<file path="src/rtl/alu_pkg.sv">
// Shared ALU definitions: divider FSM states, default divider width,
// {L,M,N} opcode encoding used by the control unit, and the quotient
// value reported for a zero divisor.
package alu_pkg;

  typedef enum logic [1:0] {
    S_IDLE = 2'd0,
    S_RUN  = 2'd1,
    S_DONE = 2'd2
  } divState_t;

  localparam int DIV_WIDTH = 4;

  // Control-unit opcode field {L,M,N}
  localparam logic [2:0] OP_ADD = 3'b000;
  localparam logic [2:0] OP_SUB = 3'b001;
  localparam logic [2:0] OP_AND = 3'b010;
  localparam logic [2:0] OP_OR  = 3'b011;
  localparam logic [2:0] OP_XOR = 3'b100;
  localparam logic [2:0] OP_DIV = 3'b101;
  localparam logic [2:0] OP_MUL = 3'b110;
  localparam logic [2:0] OP_NOP = 3'b111;

  localparam logic [DIV_WIDTH-1:0] DIV_ZERO_QUOTIENT = '1;

endpackage

</file>
<file path="src/rtl/seq_divider_div_step.sv">
// One restoring-division iteration: shift the next dividend bit into the
// partial remainder, trial-subtract the divisor at WIDTH+1 bits, and keep
// the difference only when it is non-negative.
module div_step #(
  parameter int WIDTH = 4
) (
  input  logic [WIDTH-1:0] remIn,
  input  logic             bitIn,
  input  logic [WIDTH-1:0] divisor,
  output logic [WIDTH-1:0] remOut,
  output logic             qBit
);

  logic [WIDTH:0] shifted;
  logic [WIDTH:0] diff;

  // Partial remainder is always below the divisor, so the shifted value
  // is below 2*divisor and a non-negative difference fits in WIDTH bits.
  always_comb begin
    shifted = {remIn, bitIn};
    diff    = shifted - {1'b0, divisor};
    qBit    = ~diff[WIDTH];
    remOut  = qBit ? diff[WIDTH-1:0] : shifted[WIDTH-1:0];
  end

endmodule

</file>
<file path="src/rtl/seq_divider.sv">
// Sequential restoring divider, one quotient bit per clock.
// Optional macro SEQ_DIVIDER_SIGNED_EN: two's-complement operands, handled
// as magnitudes with the signs reapplied on the final iteration.
// Handshake: start is taken only in IDLE or DONE (the accepting edge);
// busy is high while iterating; done is a one-cycle pulse marking valid
// quotient/remainder/div_by_zero, which hold until the next accepted start.
module seq_divider
  import alu_pkg::*;
#(
  parameter int WIDTH = DIV_WIDTH
) (
  input  logic             clk,
  input  logic             rst,
  input  logic             start,
  input  logic [WIDTH-1:0] dividend,
  input  logic [WIDTH-1:0] divisor,
  output logic             busy,
  output logic             done,
  output logic [WIDTH-1:0] quotient,
  output logic [WIDTH-1:0] remainder,
  output logic             div_by_zero,
  output logic [1:0]       dbgState
);

  localparam int CW = $clog2(WIDTH + 1);

  divState_t        state, nextState;
  logic             accept;
  logic             lastStep;
  logic [CW-1:0]    count;
  logic             zeroDiv;
  logic [WIDTH-1:0] remReg, shiftReg, divisorReg;
  logic [WIDTH-1:0] stepRem;
  logic             stepQ;
  logic [WIDTH-1:0] rawQ, finalQ, finalR;
  logic [WIDTH-1:0] loadDividend, loadDivisor;

  assign rawQ     = {shiftReg[WIDTH-2:0], stepQ};
  assign lastStep = (state == S_RUN) && (count == CW'(1));

`ifdef SEQ_DIVIDER_SIGNED_EN
  logic dividendNeg, quotNeg;

  // A zero divisor reports the raw dividend, so no magnitude is taken then.
  assign loadDividend = (dividend[WIDTH-1] && (divisor != '0)) ? -dividend : dividend;
  assign loadDivisor  = divisor[WIDTH-1] ? -divisor : divisor;
  assign finalQ       = quotNeg ? -rawQ : rawQ;
  assign finalR       = dividendNeg ? -stepRem : stepRem;

  // Operand signs captured at accept for the final correction.
  always_ff @(posedge clk) begin
    if (rst) begin
      dividendNeg <= 1'b0;
      quotNeg     <= 1'b0;
    end else if (accept) begin
      dividendNeg <= dividend[WIDTH-1];
      quotNeg     <= dividend[WIDTH-1] ^ divisor[WIDTH-1];
    end
  end
`else
  assign loadDividend = dividend;
  assign loadDivisor  = divisor;
  assign finalQ       = rawQ;
  assign finalR       = stepRem;
`endif

  div_step #(.WIDTH(WIDTH)) uStep (
    .remIn  (remReg),
    .bitIn  (shiftReg[WIDTH-1]),
    .divisor(divisorReg),
    .remOut (stepRem),
    .qBit   (stepQ)
  );

  // State register.
  always_ff @(posedge clk) begin
    if (rst) state <= S_IDLE;
    else     state <= nextState;
  end

  // Next-state logic; IDLE and DONE share the start-accept rule.
  always_comb begin
    nextState = state;
    accept    = 1'b0;
    case (state)
      S_IDLE, S_DONE: begin
        if (start) begin
          accept    = 1'b1;
          nextState = S_RUN;
        end else begin
          nextState = S_IDLE;
        end
      end
      S_RUN:   if (lastStep) nextState = S_DONE;
      default: nextState = S_IDLE;
    endcase
  end

  // Datapath: operand capture, iteration, and result registration. A zero
  // divisor spends a single RUN cycle with no iteration and then reports
  // the all-ones quotient and the untouched dividend.
  always_ff @(posedge clk) begin
    if (rst) begin
      count       <= '0;
      zeroDiv     <= 1'b0;
      remReg      <= '0;
      shiftReg    <= '0;
      divisorReg  <= '0;
      quotient    <= '0;
      remainder   <= '0;
      div_by_zero <= 1'b0;
    end else if (accept) begin
      zeroDiv     <= (divisor == '0);
      count       <= (divisor == '0) ? CW'(1) : CW'(WIDTH);
      remReg      <= '0;
      shiftReg    <= loadDividend;
      divisorReg  <= loadDivisor;
      div_by_zero <= 1'b0;
    end else if (state == S_RUN) begin
      count    <= count - CW'(1);
      remReg   <= stepRem;
      shiftReg <= rawQ;
      if (lastStep) begin
        if (zeroDiv) begin
          quotient    <= '1;
          remainder   <= shiftReg;
          div_by_zero <= 1'b1;
        end else begin
          quotient    <= finalQ;
          remainder   <= finalR;
        end
      end
    end
  end

  assign busy     = (state == S_RUN);
  assign done     = (state == S_DONE);
  assign dbgState = state;

endmodule

</file>
<file path="config.mk">
export PLATFORM = asap7
export DESIGN_NAME = seq_divider
export DESIGN_NICKNAME = d
export VERILOG_FILES = /design/src/rtl/alu_pkg.sv /design/src/rtl/seq_divider_div_step.sv /design/src/rtl/seq_divider.sv
export SDC_FILE = /design/constraint.sdc
export NUM_CORES = 1
export LEC_CHECK = 0
export BUFFER_PORTS_ARGS = -buffer_cell BUFx2_ASAP7_75t_R
export CORE_UTILIZATION = 57
export CORNER = TC
export DETAILED_ROUTE_END_ITERATION = 7
export PLACE_DENSITY = 0.81
export SKIP_LAST_GASP = 1
export SYNTH_ARGS = -nofsm -noshare
export SYNTH_HDL_FRONTEND = slang
export SYNTH_SLANG_ARGS = --single-unit
</file>
<file path="constraint.sdc">
# times in ps, capacitances in fF
create_clock -name clk -period 405 [get_ports clk]
set_input_delay 60.75 -clock clk [delete_from_list [all_inputs] [get_ports clk]]
set_output_delay 60.75 -clock clk [all_outputs]
set_load 1 [all_outputs]
</file>
==> results.toml <==
[run_status]
status = "complete, no violations"

[min_path]
min_from = "rst"
min_to = "remainder[0]$_SDFFE_PP0P_"
whs_path_depth = 2
holdCritPathClass = "primary input to register"

[synth]
ys_ff_latch = 27
avgSynthCellArea_um2 = 0.1252
yosysUniqueCellTypes = 32
yosys_warnings = 1
syn-cell-area_um2 = 20.91
yosysSeqAreaShare_pct = 37.66
synth_nets = 180
postSynthCellCount = 167

[floorplanning]
std_cell_rows = 22
die_w_um = 8.056
start_util_pct = 58.72
core_area_um2 = 35.60
io_pins = 24
fp.dieH_um = 8.056
die-area_um2 = 64.90

[routing]
num_vias = 1522
avgViaCountPerCell = 6.532
drc_errors = 0
drt_iter0_markers = 54
postRouteAntennaNets = 0
avgRoutedWirePerCell_um = 1.575
totalWireLength_um = 367
firstDrtPassIters = 4

[finish]
fin_util_pct = 67.16
diodes = 0
syn_to_final_growth_pct = 14.36
final_cell_mix = "DFFHQNx1, INVx1, BUFx2, OA21x2, AND3x1"
nets = 203
drive_above_1_share_pct = 39.15
final_common_cell = "DFFHQNx1"

[setup_path]
critical_path_class = "register to register"
worstReg2RegStart = "shiftReg[3]$_SDFFE_PP0P_"
reg2reg_to = "remReg[0]$_SDFFE_PP0P_"
path_buf_inv = 0
cp_data_arrival_time_ps = 387
cp_slowest_cell = "DFFHQNx1"
crit_path_end_kind = "register"
startpoint_type = "register"
r2r_setup_slack_ps = 60
cp_max_fo = 7
reg2reg_depth = 8
cp_cell_sequence = "AND2x2, FAx1, OR2x2, AO221x1, AND3x2, OR3x1, AND4x1, OR3x2"
crit_family = "simple AND/OR/NAND/NOR gates"
slowest_delay_ps = 78
critPathRequiredTime_ps = 446

[clock_tree]
cts_tree = "done"
cts.sinks = 27
cts_made_buffers = 3
root_buffer = "BUFx2"
htreeDepth = 1
clk_latency_ps = 52
clockBufferDepth = 2
hold_buffers = 0
cts_resized = 0
path_clk_slew_ps = 47
postCtsSetupBuffers = 0

[sta]
setup_viol = 0
max_clock_freq_mhz = 2895
finalMaxSlewViolations = 0
period_needed_ps = 345.4
tns_ps = 0
setup_slack_ps = 59.56
finalCritPeriodShare_pct = 85.29
finClkSkew_ps = 5.534
relSlewSlack_pct = 64.63
worst_slew_pin_slew_ps = 113.2
rsz0062_at_grt = "no"
hold_viol = 0

[global_route]
grt_pass1_wl_um = 617
grt_usage_pct = 7.304
overflow = 0
grt_max_degree = 18
first_global_vias = 1435

[pwr]
p_total_mw = 0.1834
ir_drop_mv = 2.584
pwr_density_cell_nw_per_um2 = 7669
total_leakage_power_nw = 20.38

[place]
numPortBuffers = 23
dp_slack_ps = 70.72
globalplace.congestion = 0.4783
dp_hpwl_um = 277.9

[flow_run]
maxCapViolations = 0
synth_stat cells, drive strengths merged:
cell | number | area [µm²]
AND5 | 1 | 0.1166
OA211 | 8 | 0.9331
NOR3 | 1 | 0.1604
AND2 | 9 | 0.7873
NOR2 | 9 | 0.8456
AO21 | 7 | 0.6124
NAND2 | 6 | 0.6415
AND3 | 12 | 1.064
OR2 | 5 | 0.4374
XNOR2 | 3 | 0.4957
FA | 2 | 0.4082
OR5 | 1 | 0.1166
OAI22 | 1 | 0.1458
BUF | 5 | 0.3791
INV | 30 | 1.385
OR3 | 8 | 0.7144
AND4 | 5 | 0.5103
OA21 | 14 | 1.429
AOI211 | 4 | 0.6998
AO221 | 4 | 0.5832
AO32 | 3 | 0.3499
OR4 | 1 | 0.1021
DFFHQN | 27 | 7.873
AOI21 | 1 | 0.1166
power breakdown:
group          internal [mW]  leakage (nW)  switching (mW)  total, mW
Clock                 0.0180         0.512          0.0237     0.0417
Combinational         0.0253          13.9          0.0255     0.0508
Sequential            0.0858          6.01         0.00507     0.0909
Total                  0.129          20.4          0.0542      0.183
metal layers:
layer  up-vias  track usage [%]  wire length [µm]
M7           -                0                 0
M6           0                0                 0
M5           0            2.908                14
M4          18            2.014                39
M3         107            14.81               183
M2         786            15.86               129
M1         611                -                 -
worst max-delay path by stage:
stage	depth (start not counted)	endpoint	startpoint	slack, ps
floorplan	8	remReg[0]$_SDFFE_PP0P_	shiftReg[3]$_SDFFE_PP0P_	83
detailed placement	8	remReg[0]$_SDFFE_PP0P_	shiftReg[3]$_SDFFE_PP0P_	71
CTS	8	remReg[0]$_SDFFE_PP0P_	shiftReg[3]$_SDFFE_PP0P_	60
finish	8	remReg[0]$_SDFFE_PP0P_	shiftReg[3]$_SDFFE_PP0P_	60
global route	8	remReg[0]$_SDFFE_PP0P_	shiftReg[3]$_SDFFE_PP0P_	51
global placement	8	remReg[3]$_SDFFE_PP0P_	shiftReg[3]$_SDFFE_PP0P_	76
state kept, by name, summed over array words and instances (netlist names):
name / cells
shiftReg: 4
dbgState: 2
count: 3
remReg: 4
div_by_zero: 1
quotient: 4
remainder: 4
zeroDiv: 1
divisorReg: 4
final cells by class:
cell class | instances | area [µm²]
fillers | 206 | 11.69
multi-input cells | 105 | 11.27
flip-flops and latches | 27 | 7.873
repair buffers | 23 | 1.677
inverters | 30 | 1.385
well taps | 44 | 1.283
clock buffers | 4 | 0.4228
per-stage QoR:
step	std cells	hold slack (ps)	instance area, µm²
after global placement	229	58.21	23.49
final	233	32.66	23.91
after global routing	233	32.85	23.91
after CTS	233	33.48	23.91
after detailed placement	229	58.19	23.49
after floorplan	167	56.50	20.91
cell families after synthesis:
logic type / after synthesis / share of synthesized area (%)
and+or+nand+nor: 58 / 26.29
AOI/OAI and AO/OA: 42 / 23.29
buffers and inverters: 35 / 8.438
DFF: 27 / 37.66
xor gates and xnor gates: 3 / 2.371
adders and majority gates: 2 / 1.953
(Power assumes the default switching activity.)
